<file path="src/rtl/spi_burst_writer.sv">
// rtl/spi_burst_writer.sv - page-program burst sequencer feeding spi_memory_master (option: SPI_BURST_PAGE_SPLIT_EN)
module spi_burst_writer #(
    parameter int          ADDR_W = 8,
    parameter int          LEN_W  = 9,
    parameter logic [7:0]  OPCODE = 8'h02
) (
    input  logic              main_clock,
    input  logic              reset_n,
    input  logic              start,
    input  logic [ADDR_W-1:0] start_addr,
    input  logic [LEN_W-1:0]  length,
    input  logic [7:0]        in_data,
    input  logic              in_valid,
    output logic              in_ready,
    output logic [7:0]        opcode,
    output logic [ADDR_W-1:0] addr,
    output logic [7:0]        write_data,
    output logic              opcode_addr_trigger,
    output logic              addr_flag,
    output logic              data_trigger,
    output logic              finalize_trigger,
    input  logic              opcode_addr_completed,
    input  logic              data_ready,
    input  logic              data_completed,
    input  logic              busy,
    output logic              active,
    output logic              done
);

    typedef enum logic [2:0] {
        S_IDLE, S_LOAD, S_CMD, S_DATA, S_DRAIN, S_FIN, S_DONE
    } state_t;

    state_t             state, state_n;
    logic [LEN_W-1:0]   remaining;
    logic [ADDR_W-1:0]  addr_next;
    logic               cmd_issued;
    logic               split_pend;
    logic               fin_seen;
    logic               dc_pend;
    logic               prev_oac, prev_dr, prev_dc;
    logic               oac_rise, dr_rise, dc_rise;
    logic               page_cross;

    assign oac_rise  = opcode_addr_completed & ~prev_oac;
    assign dr_rise   = data_ready & ~prev_dr;
    assign dc_rise   = data_completed & ~prev_dc;
    assign addr_next = addr + ADDR_W'(1);

`ifdef SPI_BURST_PAGE_SPLIT_EN
    assign page_cross = (addr_next[7:0] == 8'h00) && (remaining != '0);
`else
    assign page_cross = 1'b0;
`endif

    always_comb begin
        state_n = state;
        case (state)
            S_IDLE:  if (start) state_n = (length == '0) ? S_DONE : S_LOAD;
            S_LOAD:  if (in_valid) state_n = cmd_issued ? S_DATA : S_CMD;
            S_CMD:   if (oac_rise) state_n = S_DATA;
            S_DATA:  if (dr_rise) state_n = ((remaining == '0) || page_cross) ? S_DRAIN : S_LOAD;
            S_DRAIN: if (dc_rise || dc_pend) state_n = S_FIN;
            // busy is only trusted once the master has seen finalize for a cycle
            S_FIN:   if (fin_seen && !busy) state_n = split_pend ? S_LOAD : S_DONE;
            S_DONE:  state_n = S_IDLE;
            default: state_n = S_IDLE;
        endcase
    end

    always_ff @(posedge main_clock or negedge reset_n) begin
        if (!reset_n) begin
            state      <= S_IDLE;
            addr       <= '0;
            remaining  <= '0;
            write_data <= 8'h00;
            cmd_issued <= 1'b0;
            split_pend <= 1'b0;
            fin_seen   <= 1'b0;
            dc_pend    <= 1'b0;
            prev_oac   <= 1'b0;
            prev_dr    <= 1'b0;
            prev_dc    <= 1'b0;
        end else begin
            state    <= state_n;
            prev_oac <= opcode_addr_completed;
            prev_dr  <= data_ready;
            prev_dc  <= data_completed;
            fin_seen <= (state == S_FIN) && (state_n == S_FIN);
            if (dc_rise) dc_pend <= 1'b1;
            case (state)
                S_IDLE: if (start) begin
                    addr       <= start_addr;
                    remaining  <= length;
                    cmd_issued <= 1'b0;
                    split_pend <= 1'b0;
                    dc_pend    <= 1'b0;
                end
                S_LOAD: if (in_valid) begin
                    write_data <= in_data;
                    remaining  <= remaining - LEN_W'(1);
                end
                S_CMD: cmd_issued <= 1'b1;
                // completions seen before this capture belong to earlier bytes
                S_DATA: if (dr_rise) begin
                    addr    <= addr_next;
                    dc_pend <= dc_rise;
                    if (page_cross) split_pend <= 1'b1;
                end
                S_DRAIN: if (state_n == S_FIN) dc_pend <= 1'b0;
                S_FIN: if (state_n != S_FIN) begin
                    cmd_issued <= 1'b0;
                    split_pend <= 1'b0;
                end
                default: ;
            endcase
        end
    end

    assign in_ready            = (state == S_LOAD) && in_valid;
    assign opcode              = OPCODE;
    assign addr_flag           = 1'b1;
    assign opcode_addr_trigger = (state == S_CMD) || cmd_issued;
    assign data_trigger        = (state == S_DATA);
    assign finalize_trigger    = (state == S_FIN);
    assign active              = (state != S_IDLE);
    assign done                = (state == S_DONE);

endmodule

</file>
<file path="config.mk">
export PLATFORM = asap7
export DESIGN_NAME = spi_burst_writer
export DESIGN_NICKNAME = d
export VERILOG_FILES = /design/src/rtl/spi_burst_writer.sv
export SDC_FILE = /design/constraint.sdc
export NUM_CORES = 1
export LEC_CHECK = 0
export BUFFER_PORTS_ARGS = -buffer_cell BUFx2_ASAP7_75t_R
export CAP_MARGIN = 20
export CORE_ASPECT_RATIO = 1.4
export CORE_MARGIN = 3
export CORE_UTILIZATION = 49
export CORNER = TC
export CTS_CLUSTER_DIAMETER = 20
export DETAILED_ROUTE_END_ITERATION = 7
export GPL_TIMING_DRIVEN = 0
export PLACE_DENSITY_LB_ADDON = 0.3
export SLEW_MARGIN = 20
export SYNTH_ARGS = -nofsm -noshare
export SYNTH_HDL_FRONTEND = slang
export SYNTH_SLANG_ARGS = --single-unit
</file>
<file path="constraint.sdc">
# times in ps, capacitances in fF
create_clock -name main_clock -period 260 [get_ports main_clock]
set_input_delay 13 -clock main_clock [delete_from_list [all_inputs] [get_ports main_clock]]
set_output_delay 13 -clock main_clock [all_outputs]
set_load 2 [all_outputs]
</file>
# After elaboration in Yosys (flattened, before gate mapping)
# Cells that the tools add are included.
# totals
reg_bits	35
inputBits	33
output_inout_bits	31
elab_cells	76
# classes
addsub	2
eq_ne	12
n_mux	26
bitwise_logic	6
n_reduce_logical	19
# op_table
cell	count
3-bit 2-to-1 mux	9
9-bit logical NOT	2
9-bit 2-to-1 mux	2
3-bit one-hot mux with 6 select lines	1
9-bit one-hot mux with 2 select lines	1
8-bit 2-to-1 mux	2
8-bit one-hot mux with 2 select lines	1
3-bit equality test (second input constant)	4
3-bit AND reduction	4
9-bit by 1-bit subtractor with 9-bit output (second input constant)	1
8-bit by 1-bit adder with 8-bit output (second input constant)	1
1-bit 2-to-1 mux	7
3-bit by 2-bit equality test with 1-bit output (second input constant)	2
1-bit one-hot mux with 3 select lines	2
2-bit nonzero test	3
3-bit nonzero test	2
2-bit by 1-bit != test with 1-bit output (second input constant)	2
2-bit != test (second input constant)	2
1-bit AND	3
3-bit by 1-bit equality test with 1-bit output (second input constant)	1
1-bit logical AND	3
3-bit logical NOT	1
3-bit != test (second input constant)	1
1-bit NOT	3
4 further kinds	5

# Depth between registers and ports, before layout
# Gate-level depths: netlist of the first run.
# logic_depth
depth_word	8
ltp_mapped	7
mapped_depth_nobuf	5

# Least setup slack after synthesis of the first run
# Ideal clock, no wire load.
# synth_path
path_kind	reg-to-reg
start	register remaining[0]
end	register state[2]
setup_time_ps	19.0
arrival_time_ps	232.9
t_required_ps	241.0
slack_ps	8.1
path_stages_with_launch	5
n_path_buf	0
period_less_slack_ps	251.9
path_cell_list	DFFASRHQNx1 > AND4x1 > AND3x2 > AND5x1 > OA31x2
# synth_between
elab_chain_cells	4
# synth_lines
element	line	text
start: declaration	35	logic [LEN_W-1:0] remaining;
start signal: assignment	94	remaining <= length;
start signal: assignment	101	remaining <= remaining - LEN_W'(1);
9-bit logical NOT	62	S_DATA: if (dr_rise) state_n = ((remaining == '0) || page_cross) ? S_DRAIN : S_LOAD;
3-bit 2-to-1 mux (2 in series)	62	
3-bit one-hot mux with 6 select lines	58	case (state)
net state_n[2]	34	state_t state, state_n;
end signal: assignment	85	state <= state_n;
end: declaration	34	
# The timed path passes the listed nets, and every way through them passes these cells.
# A chain may end at the register's enable or synchronous reset.

# Final worst setup path of the first run
# layout_path
start	register remaining[2]
end	register state[2]
# The elaborated chain is that of the path after synthesis.

==> implementation parameters, run 1 <==
Parameter                              Value

STA
  RSZ-0062 raised after global routing ... yes
  Final-report hold violation count ... 0
  Part of the cycle the worst path needs ... 101%
  Maximum achievable frequency ... 3.80 GHz
  Clock period minus final worst setup slack ... 263 ps
  Least-Margin Pin Slew ... 105 ps
  Worst-case clock skew ... 4.77 ps
  Max_slew headroom ... between 60% and 70%
  Max-slew violation count ... 0
  Final hold slack ... about 2.8 ps
  Final setup slack of the worst path ... -3.36 ps
  Final setup fails ... 1

Routing
  Overall via count from detail_route ... ~2900
  Number of DRC violations after detailed-routing iteration 0 ... between 80 and 90
  Post-detailed-route wirelength per cell ... approximately 1.9 um
  Residual DRC count ... 0
  Post-DR vias/cell ... 6.08
  Final WL ... about 880 um
  Initial DRT Pass Iterations ... 4
  Count of antenna-violating nets left after detailed routing ... 0

Placed design
  Weighted congestion reported at the end of routability-driven placement ... roughly 0.52
  Number of buffer cells added on primary ports ... between 50 and 60
  Half-perimeter wire length after detailed placement ... between 600 and 700 um
  Area post-placement ... roughly 39 sq um

Setup path
  RR Startpoint ... remaining[2]
  Kind of start point of the critical path ... flop
  Worst stage delay on the critical path ... between 70 and 80 ps
  Cells along the critical path ... AND4x1 > AND3x2 > AND5x1 > OA31x2
  Critical Path End Type ... flop
  Cell count of the worst reg-to-reg path ... 4
  Slowest cell on the critical path ... DFFASRHQNx1
  Worst R2R Setup Slack ... -3 ps
  CP Buf/Inv Count ... 0
  Worst path required time ... between 200 and 300 ps
  Setup CP Type ... flop to flop
  Critical path fanouts, max ... 6
  Terminus of the critical flop-to-flop path ... state[2]
  Largest delay share family, worst path ... simple AND/OR/NAND/NOR gates
  WP data arrival ... around 300 ps

GRT
  Most used routing layer ... M3
  Overall track demand over capacity in global routing ... 5.31%
  Remaining global-route overflow ... 0
  Wire length of the first global-routing pass ... around 1400 um
  M4 Usage GRT ... 3.24%
  Via count of the first global-routing pass ... roughly 2800
  M2 demand-to-capacity share in global routing ... 8.95%
  M3 capacity usage during global routing ... 11.3%
  Pin count of the biggest net entering global routing ... 25

Finish
  Net count reported at finish ... about 440
  Register area ... approximately 13 sq um
  Layout Area Growth over Synthesis ... 44.9%
  Multi-input combinational cell area ... 15.1 sq um
  Area of all placed cells without fillers ... between 40 and 50 sq um
  Share of cells above drive strength 1 ... 45.9%
  FILL cells ... ~310
  Number of antenna cells inserted ... 0

Floorplanning
  Die extent in y ... 15.5 um
  Standard-cell row count ... 34
  Full die area ... 198 sq um
  Area inside the core boundary ... between 60 and 70 sq um
  Starting utilization of the core area ... 51.1%
  Top Ports ... 64
  Width of the die ... 12.8 um

Synthesis
  Gate count of the mapped netlist ... roughly 230
  Syn Area/Cell ... 0.135 sq um
  Post-synthesis cell type count ... 33
  Flops & latches, synth ... 34
  Number of warning messages in the yosys log ... 1
  Netlist area before placement ... 31.7 sq um
  Sequential area share after synthesis ... about 41%

Run
  Max-Cap Viols ... 0

Power
  Part of the power in registers ... between 20 and 30%
  Clock group share of total power ... around a tenth
  Net switching power ... approximately 410 uW
  Proportion of power drawn by combinational gates ... between 50 and 60%
  Total internal power ... a little under 600 uW
  Power density over cell area ... 21900 mW/mm^2
  Leak pwr ... roughly 35 nW
  Sw frac ... between 40% and 50%
  VDD IR max ... 4.61 mV

Worst hold path
  Hold crit path type ... primary input to async pin

Outcome
  Violations in the final reports ... negative setup slack
  Run status ... finished, violations left

Clock network
  Buffer type at the clock tree root ... BUFx2
  H-tree levels ... 2
  Number of buffers added by the clock tree synthesis step ... 5
  Clock tree from TritonCTS ... built
  Register clock-pin slew on the reported worst setup and hold paths ... between 30 and 40 ps
  Largest buffer count on any clock path ... 2
  Sinks on the clock net ... 34
  Clock Latency Late Sink ... between 50 and 60 ps
state kept, by name, summed over array words and instances (netlist names):
name	cells
remaining	9
fin_seen	1
cmd_issued	1
prev_dc	1
addr	8
state	3
dc_pend	1
prev_dr	1
write_data	8
prev_oac	1
cell usage in the layout, fill, tap and decap left out, types with 9 or more instances in the layout:
cell and instances:
AO21x1 13, AND3x1 12, BUFx2 115, TIEHIx1 36, AOI22x1 12, INVx1 30
NAND2x1 9, AND2x2 15, OAI21x1 13, DFFASRHQNx1 34, AO22x1 11, BUFx3 20
OR4x1 13, BUFx6f 9
worst max path at each step:
stage                      start           end  cells after the start
floorplan           remaining[0]      state[2]                      4
global placement    remaining[0]      state[2]                      4
detailed placement  remaining[0]      state[2]                      4
CTS                     state[2]  remaining[2]                      6
global route            state[1]  remaining[2]                      6
finish              remaining[2]      state[2]                      4
area by class of cell:
type / count / share of cell area [%]
multi-input combinational: 141 / 32.9
sequential: 34 / 28.1
timing repair buffer: 120 / 20.4
buffer: 22 / 4.86
tap: 68 / 4.32
tie: 43 / 4.10
inverter: 35 / 3.56
clock buffer: 7 / 1.62
clock inverter: 1 / 0.191
timing repair:
action | CTS | global route
setup endpoints to repair | 7 | 14
hold buffers | 46 | 1
endpoints found under the hold margin | 63 | 1
pin swaps | 2 | 1
cloned | 0 | 0
resized for setup | 10 | 6
setup buffers | 12 | 7
through the flow:
stage | utilization, % | power (mW) | std cells | setup slack, ps | setup TNS, ps
after floorplan | - | 0.695 | 275 | 8.11 | 0
after global placement | 63.5 | 0.803 | 397 | -4.89 | -7.01
after detailed placement | 63.5 | 0.808 | 397 | -5.12 | -5.83
after CTS | 72.7 | 0.981 | 463 | -0.533 | -0.533
after global routing | 74.0 | 1.05 | 471 | -7.00 | -32.2
final | 74.0 | 1.01 | 471 | -3.36 | -3.36
synth_stat cells, drive strengths merged:
library cell,count,area share [%]
OA21,6,1.9
BUF,22,6.4
OR5,3,1.1
AND4,4,1.4
OR2,4,1.1
OR3,8,2.2
DFFASRHQN,34,41
TIELO,1,0.14
NOR2,4,1.1
NAND2,9,2.5
OA31,1,0.69
AO21,13,3.6
AND5,1,0.37
AOI21,1,0.37
AO32,5,1.8
AO221,1,0.46
INV,35,5.0
AO22,11,4.6
OAI22,3,1.4
AOI22,12,5.5
AO31,1,0.74
TIEHI,1,0.14
OR4,13,4.2
OAI21,13,4.8
AND3,13,3.6
AND2,15,4.1
cell families after synthesis:
kind of cell           Yosys count  synth area share [%]
AND/OR/NAND/NOR                 74                  21.7
other                            2                 0.276
flip-flops                      34                  40.7
buffers and inverters           57                  11.4
AO/OA/AOI/OAI                   67                  25.9
power by group through the flow:
stage          clock [mW]  sequential (mW)  combinational (mW)
5_1_grt             0.112            0.302               0.632
2_1_floorplan           0            0.300               0.395
3_5_place_dp            0            0.309               0.499
3_3_place_gp            0            0.308               0.495
6_report            0.106            0.299               0.602
4_1_cts             0.107            0.298               0.576
routing by layer:
metal	vias to the layer above	wire length [um]
M1	1109	-
M6	0	0
M3	186	446
M7	-	0
M2	1526	256
M4	45	122
M5	0	57
worst register-to-register path, stage delays in order (launching register included):
cell	delay [ps]
DFFASRHQNx1	76
AND4x1	55
AND3x2	44
AND5x1	46
OA31x2	28
(Power assumes the default switching activity.)
==> run 2: changes to the inputs <==
Settings changed: SKIP_CTS_REPAIR_TIMING from default to 1.
==> run 2 against run 1 <==
  * The run ends with negative hold slack, negative setup slack unresolved
  * Global-route usage fell by 0.43 points
  * Clock skew rose by 0.85 ps
  * Sequential share of layout area fell by 0.56 points
  * Highest routed layer unchanged
  * Largest power group unchanged
  * Non-clock buffer count rose by 7
  * Wire length rose by 2.5%
  * Maximum frequency fell by 0.13%
  * First-iteration DRC count fell by 20%
==> implementation parameters, run 2 (synthesized netlist as in run 1, its figures left out) <==
Parameter                              Value

Routing
  Post-DR vias/cell ... 6.13 (+0.67%)
  Overall via count from detail_route ... 2928 (+2.2%)
  Count of antenna-violating nets left after detailed routing ... 0 (unchanged)
  Initial DRT Pass Iterations ... 3 (-1)
  Residual DRC count ... 0 (unchanged)
  Post-detailed-route wirelength per cell ... 1.89 um (+0.99%)
  Number of DRC violations after detailed-routing iteration 0 ... 67 (-20%)
  Final WL ... 904 um (+2.5%)

Finish
  Layout Area Growth over Synthesis ... 47.9%
  Number of antenna cells inserted ... 0 (unchanged)
  Net count reported at finish ... 442 (+1.6%)
  Highest-count cells in the layout ignoring fill and taps ... BUFx2, TIEHIx1, DFFASRHQNx1, INVx1, BUFx3
  Largest registers ... remaining (9), addr (8), write_data (8)
  Register with the most flip-flops ... remaining
  Final core utilization ... 75.5% (+1.5 points)
  Most frequent standard cell in the layout excluding fill and tap cells ... BUFx2
  Share of cells above drive strength 1 ... 48.0% (+2.1 points)
  Area of all placed cells without fillers ... 46.8 sq um (+2.0%)
  Number of flip-flops under the largest register name ... 9 (unchanged)

Floorplanning
  Starting utilization of the core area ... 51.1% (unchanged)
  Full die area ... 198 sq um (unchanged)
  Die extent in y ... 15.5 um (unchanged)
  Top Ports ... 64 (unchanged)
  Width of the die ... 12.8 um (unchanged)
  Standard-cell row count ... 34 (unchanged)
  Area inside the core boundary ... 62.0 sq um (unchanged)

Outcome
  Violations in the final reports ... negative hold slack, negative setup slack
  Run status ... finished, violations left

Setup path
  WP data arrival ... 251 ps (-50 ps)
  Worst path required time ... 247 ps (-50 ps)
  Setup CP Type ... flop to primary output
  Critical Path End Type ... primary output
  Cells along the critical path ... BUFx6f > INVx4 > OR3x2 > INVx3 > BUFx6f > BUFx6f
  Cell with the most instances on the worst path ... BUFx6f
  Kind of start point of the critical path ... flop
  Critical path fanouts, max ... 7 (+1)
  Slowest cell on the critical path ... DFFASRHQNx1
  Worst stage delay on the critical path ... 64 ps (-11 ps)

STA
  Final setup fails ... 2 (+1)
  RSZ-0062 raised after global routing ... yes
  Final hold slack ... -1.37 ps (-4.15 ps)
  Least-Margin Pin Slew ... 116 ps (+10.6 ps)
  Clock period minus final worst setup slack ... 264 ps (+0.347 ps)
  Maximum achievable frequency ... 3.79 GHz (-0.13%)
  Worst-case clock skew ... 5.62 ps (+0.848 ps)
  Part of the cycle the worst path needs ... 101% (+0.13 points)
  Final-report hold violation count ... 3 (+3)
  Final setup slack of the worst path ... -3.71 ps (-0.347 ps)
  Max_slew headroom ... 63.9% (-3.3 points)
  Max-slew violation count ... 0 (unchanged)

Placed design
  Half-perimeter wire length after detailed placement ... 656 um (unchanged)
  Area post-placement ... 39.4 sq um (unchanged)
  Number of buffer cells added on primary ports ... 54 (unchanged)
  Placement-stage worst setup slack ... -5.12 ps (unchanged)
  Weighted congestion reported at the end of routability-driven placement ... 0.522 (unchanged)

Power
  Proportion of power drawn by combinational gates ... 60.9% (+1.1 points)
  Sw frac ... 40.7% (-0.26 points)
  Power density over cell area ... 22300 mW/mm^2 (+1.6%)
  Part of the power in registers ... 28.9% (-0.8 points)
  Net switching power ... 425 uW (+3.1%)
  VDD IR max ... 5.09 mV (+10%)
  Total internal power ... 619 uW (+4.2%)
  Leak pwr ... 36.0 nW (+3.5%)
  Clock group share of total power ... 10.2% (-0.3 points)

Clock network
  Largest buffer count on any clock path ... 2 (unchanged)
  Sinks on the clock net ... 34 (unchanged)
  Register clock-pin slew on the reported worst setup and hold paths ... 35 ps (+2 ps)
  Buffer type at the clock tree root ... BUFx2
  H-tree levels ... 2 (unchanged)
  Number of buffers added by the clock tree synthesis step ... 5 (unchanged)
  Clock Latency Late Sink ... 54 ps (about the same)
  Clock tree from TritonCTS ... built

Run
  Max-Cap Viols ... 0 (unchanged)

GRT
  Wire length of the first global-routing pass ... 1250 um (-8.5%)
  Pin count of the biggest net entering global routing ... 35 (+40%)
  Overall track demand over capacity in global routing ... 4.88% (-0.43 points)
  Remaining global-route overflow ... 0 (unchanged)
  Via count of the first global-routing pass ... 2476 (-11%)

Worst hold path
  Hold crit path type ... primary input to async pin
==> run 2: critical path: cells and delay by family, from the launching register on <==
family | cells | cell delay (ps)
buf+inv | 5 | 87
flops | 1 | 64
simple gates | 1 | 42
==> run 2: worst paths after layout <==
path	endpoint	depth (start not counted)	slack (ps)	startpoint
max	data_trigger	6	-4	state[2]
min	cmd_issued	3	-1	reset_n
max reg2reg	addr[5]	9	-0.1	state[2]
min reg2reg	remaining[3]	1	56	remaining[3]
max in group asynchronous	write_data[1]	4	181	reset_n
min in group main_clock	dc_pend	4	2	start
==> run 2: cell type report <==
class / instances / area, sq um
clock inverters: 1 / 0.0875
repair buffers: 128 / 10.0
inverters: 35 / 1.68
fillers: 303 / 15.2
plain buffers: 21 / 2.17
well taps: 68 / 1.98
flip-flops and latches: 34 / 12.9
multi-input cells: 141 / 15.4
clock buffers: 7 / 0.744
tie cells: 43 / 1.88
==> run 2: metrics by stage <==
| stage | power, mW | setup TNS [ps] | std cells |
|---|---|---|---|
| floorplan | 0.695 | 0 | 275 |
| global placement | 0.803 | -7.01 | 397 |
| detailed placement | 0.808 | -5.83 | 397 |
| CTS | 0.912 | -86.5 | 405 |
| global route | 1.08 | -26.0 | 478 |
| finish | 1.04 | -3.81 | 478 |
==> run 2: power by group through the flow <==
stage | Clock (mW) | Combinational [mW] | Sequential, mW
after CTS | 0.107 | 0.501 | 0.304
after global routing | 0.112 | 0.665 | 0.306
after global placement | 0 | 0.495 | 0.308
after detailed placement | 0 | 0.499 | 0.309
final | 0.106 | 0.636 | 0.302
after floorplan | 0 | 0.395 | 0.300
==> run 2: per-layer routing <==
metal	track usage [%]	routed length, um	part of all wire, %
M6	0	0	0
M5	2.65	63	7.0
M4	3.14	124	14
M7	0	0	0
M2	8.51	265	29
M3	9.67	450	50
==> run 3: changes to the inputs <==
Settings changed: ABC_AREA from default to 1.
==> run 3 against run 2 <==
  * The flow now finishes without violations
  * Count of clock-buffer cells in the layout unchanged
  * Clock skew shrank 0.61 ps
  * Non-clock buffer count shrank 7
  * Total power rose by 2.1%
  * Combinational power up 5.2%
  * Design area decreased by 0.47%
  * Critical path type is now flop to flop
  * Largest cell class unchanged
==> implementation parameters, run 3 <==
Parameter                              Value

Routing
  Residual DRC count ... 0 (unchanged)
  Post-detailed-route wirelength per cell ... 1.68 um (-11%)
  Post-DR vias/cell ... 5.47 (-11%)
  Final WL ... 825 um (-8.7%)
  Routed M2 length ... 230 um (-13%)
  DR WL M4 ... 99 um (-20%)
  Count of antenna-violating nets left after detailed routing ... 0 (unchanged)
  Overall via count from detail_route ... 2678 (-8.5%)
  Initial DRT Pass Iterations ... 4 (+1)
  Number of DRC violations after detailed-routing iteration 0 ... 27 (-60%)
  M3 routed wirelength ... 426 um (-5.3%)

GRT
  Overall track demand over capacity in global routing ... 4.56% (-0.32 points)
  M2 demand-to-capacity share in global routing ... 7.60% (-0.91 points)
  M3 capacity usage during global routing ... 9.43% (-0.24 points)
  Pin count of the biggest net entering global routing ... 35 (unchanged)
  M4 Usage GRT ... 3.01% (-0.13 points)
  Most used routing layer ... M3
  Via count of the first global-routing pass ... 2352 (-5.0%)
  Wire length of the first global-routing pass ... 1170 um (-6.3%)
  Remaining global-route overflow ... 0 (unchanged)

Finish
  Number of antenna cells inserted ... 0 (unchanged)
  Final core utilization ... 74.6% (-0.95 points)
  Layout Area Growth over Synthesis ... 44.7%
  Number of flip-flops under the largest register name ... 9 (unchanged)
  Net count reported at finish ... 454 (+2.7%)
  Register with the most flip-flops ... remaining
  Non-filler cells in the finished layout ... 490 (+2.5%)
  Highest-count cells in the layout ignoring fill and taps ... BUFx2, TIEHIx1, INVx1, DFFASRHQNx1, NAND2x1
  Share of cells above drive strength 1 ... 44.8% (-3.3 points)
  Largest registers ... remaining (9), addr (8), write_data (8)
  Most frequent standard cell in the layout excluding fill and tap cells ... BUFx2

Power
  VDD IR max ... 4.81 mV (-5.6%)
  Leak pwr ... 34.3 nW (-4.5%)
  Power density over cell area ... 22900 mW/mm^2 (+2.6%)

Floorplanning
  Starting utilization of the core area ... 51.5% (+0.46 points)
  Area inside the core boundary ... 62.5 sq um (+0.80%)
  Standard-cell row count ... 34 (unchanged)
  Die extent in y ... 15.6 um (+0.52%)
  Width of the die ... 12.9 um (+0.45%)
  Top Ports ... 64 (unchanged)
  Full die area ... 200 sq um (+0.98%)

Clock network
  Sinks on the clock net ... 34 (unchanged)
  Buffer type at the clock tree root ... BUFx2
  Clock tree from TritonCTS ... built
  H-tree levels ... 2 (unchanged)
  Number of buffers added by the clock tree synthesis step ... 5 (unchanged)
  Register clock-pin slew on the reported worst setup and hold paths ... 34 ps (about the same)
  Clock Latency Late Sink ... 53 ps (about the same)
  Largest buffer count on any clock path ... 2 (unchanged)

Placed design
  Number of buffer cells added on primary ports ... 53 (-1.9%)
  Half-perimeter wire length after detailed placement ... 612 um (-6.7%)
  Weighted congestion reported at the end of routability-driven placement ... 0.545 (+4.3%)
  Cell total after placement ... 411 (+3.5%)

STA
  Worst-case clock skew ... 5.01 ps (-0.612 ps)
  RSZ-0062 raised after global routing ... yes
  Part of the cycle the worst path needs ... 98.8% (-2.7 points)
  Least-Margin Pin Slew ... 135 ps (+19.1 ps)
  Max-slew violation count ... 0 (unchanged)
  Maximum achievable frequency ... 3.89 GHz (+2.7%)
  Final-report hold violation count ... 0 (-3)
  Clock period minus final worst setup slack ... 257 ps (-6.91 ps)
  Max_slew headroom ... 57.9% (-6.0 points)
  Final setup fails ... 0 (-2)

Synthesis
  Number of warning messages in the yosys log ... 1 (unchanged)
  Most frequent cell after synthesis ... INVx1
  Top post-synthesis cells by count ... INVx1, DFFASRHQNx1, NAND2x1
  Leading cell types by total area after synthesis ... DFFASRHQNx1, NAND2x1, OAI21x1
  Async set or reset register ratio after synthesis ... 100% (unchanged)
  Netlist area before placement ... 32.2 sq um (+1.7%)
  Gate count of the mapped netlist ... 249 (+6.4%)
  Syn Area/Cell ... 0.129 sq um (-4.4%)
  Area share of the largest cell type after synthesis ... 40.0% (-0.68 points)
  Sequential area share after synthesis ... 40.0% (-0.68 points)
  Flip-flop cell with the highest count after synthesis ... DFFASRHQNx1
  Post-synthesis cell type count ... 30 (-9.1%)
  Synth area leader ... DFFASRHQNx1
  Flops & latches, synth ... 34 (unchanged)

Setup path
  WP data arrival ... 293 ps (+42 ps)
  Critical path fanouts, max ... 8 (+1)
  Setup CP Type ... flop to flop
  Critical Path End Type ... flop
  Cell count of the worst reg-to-reg path ... 7 (-2)
  Kind of start point of the critical path ... flop
  Worst path required time ... 296 ps (+49 ps)

Run
  Max-Cap Viols ... 0 (unchanged)

Worst hold path
  Hold crit path type ... primary input to async pin

Outcome
  Run status ... finished, final reports clean
==> run 3: kinds of logic after synthesis <==
group           synth area share [%]
other cells                    0.272
xor+xnor                       0.498
buf+inv                         10.1
compound gates                  21.4
flops                           40.0
simple gates                    27.7
==> run 3: critical path, cell delays in order (launching register included) <==
cell	delay [ps]
DFFASRHQNx1	66
BUFx6f	25
INVx3	8
AND3x4	30
INVx1	30
AO21x1	40
AO21x1	28
NAND2x1	12
==> run 3: final timing paths <==
check                        startpoint       endpoint  slack, ps
min in group main_clock      in_data[2]  write_data[2]          4
setup / recovery               state[0]   remaining[8]          3
setup reg to reg               state[0]   remaining[8]          3
hold / removal                  reset_n        prev_dc          3
hold reg to reg            remaining[3]   remaining[3]         61
max in group asynchronous       reset_n   remaining[1]        176
==> run 3: area by class of cell <==
type / instances / area [sq um]
inverter: 39 / 1.85
clock inverter: 1 / 0.0875
buffer: 18 / 1.65
multi-input combinational: 156 / 16.0
timing repair buffer: 124 / 9.52
tap: 68 / 1.98
tie: 43 / 1.88
fill: 335 / 15.9
sequential: 34 / 12.9
clock buffer: 7 / 0.744
==> run 3: metrics by stage <==
step | setup slack [ps] | power [mW] | hold slack [ps] | instance area, sq um | setup TNS, ps
after detailed placement | -11.6 | 0.878 | 20.5 | 39.8 | -40.5
after global placement | -10.7 | 0.872 | 20.0 | 39.8 | -34.1
after global routing | -5.90 | 1.11 | 1.50 | 46.6 | -16.6
final | 3.20 | 1.07 | 2.63 | 46.6 | 0
after CTS | -28.8 | 0.982 | -45.9 | 40.7 | -125
after floorplan | 2.26 | 0.767 | -8.16 | 34.0 | 0
==> run 3: report_power, final <==
group	switching [mW]	leakage, nW	internal (mW)	total (mW)
Sequential	0.0453	5.93	0.246	0.291
Combinational	0.359	27.4	0.310	0.669
Clock	0.0558	0.989	0.0503	0.106
==> run 3: metal layers <==
layer,share of wire (%),up-vias
M4,12,50
M2,28,1387
M6,0,0
M5,8.2,0
M7,0,-
M1,-,1086
M3,52,155
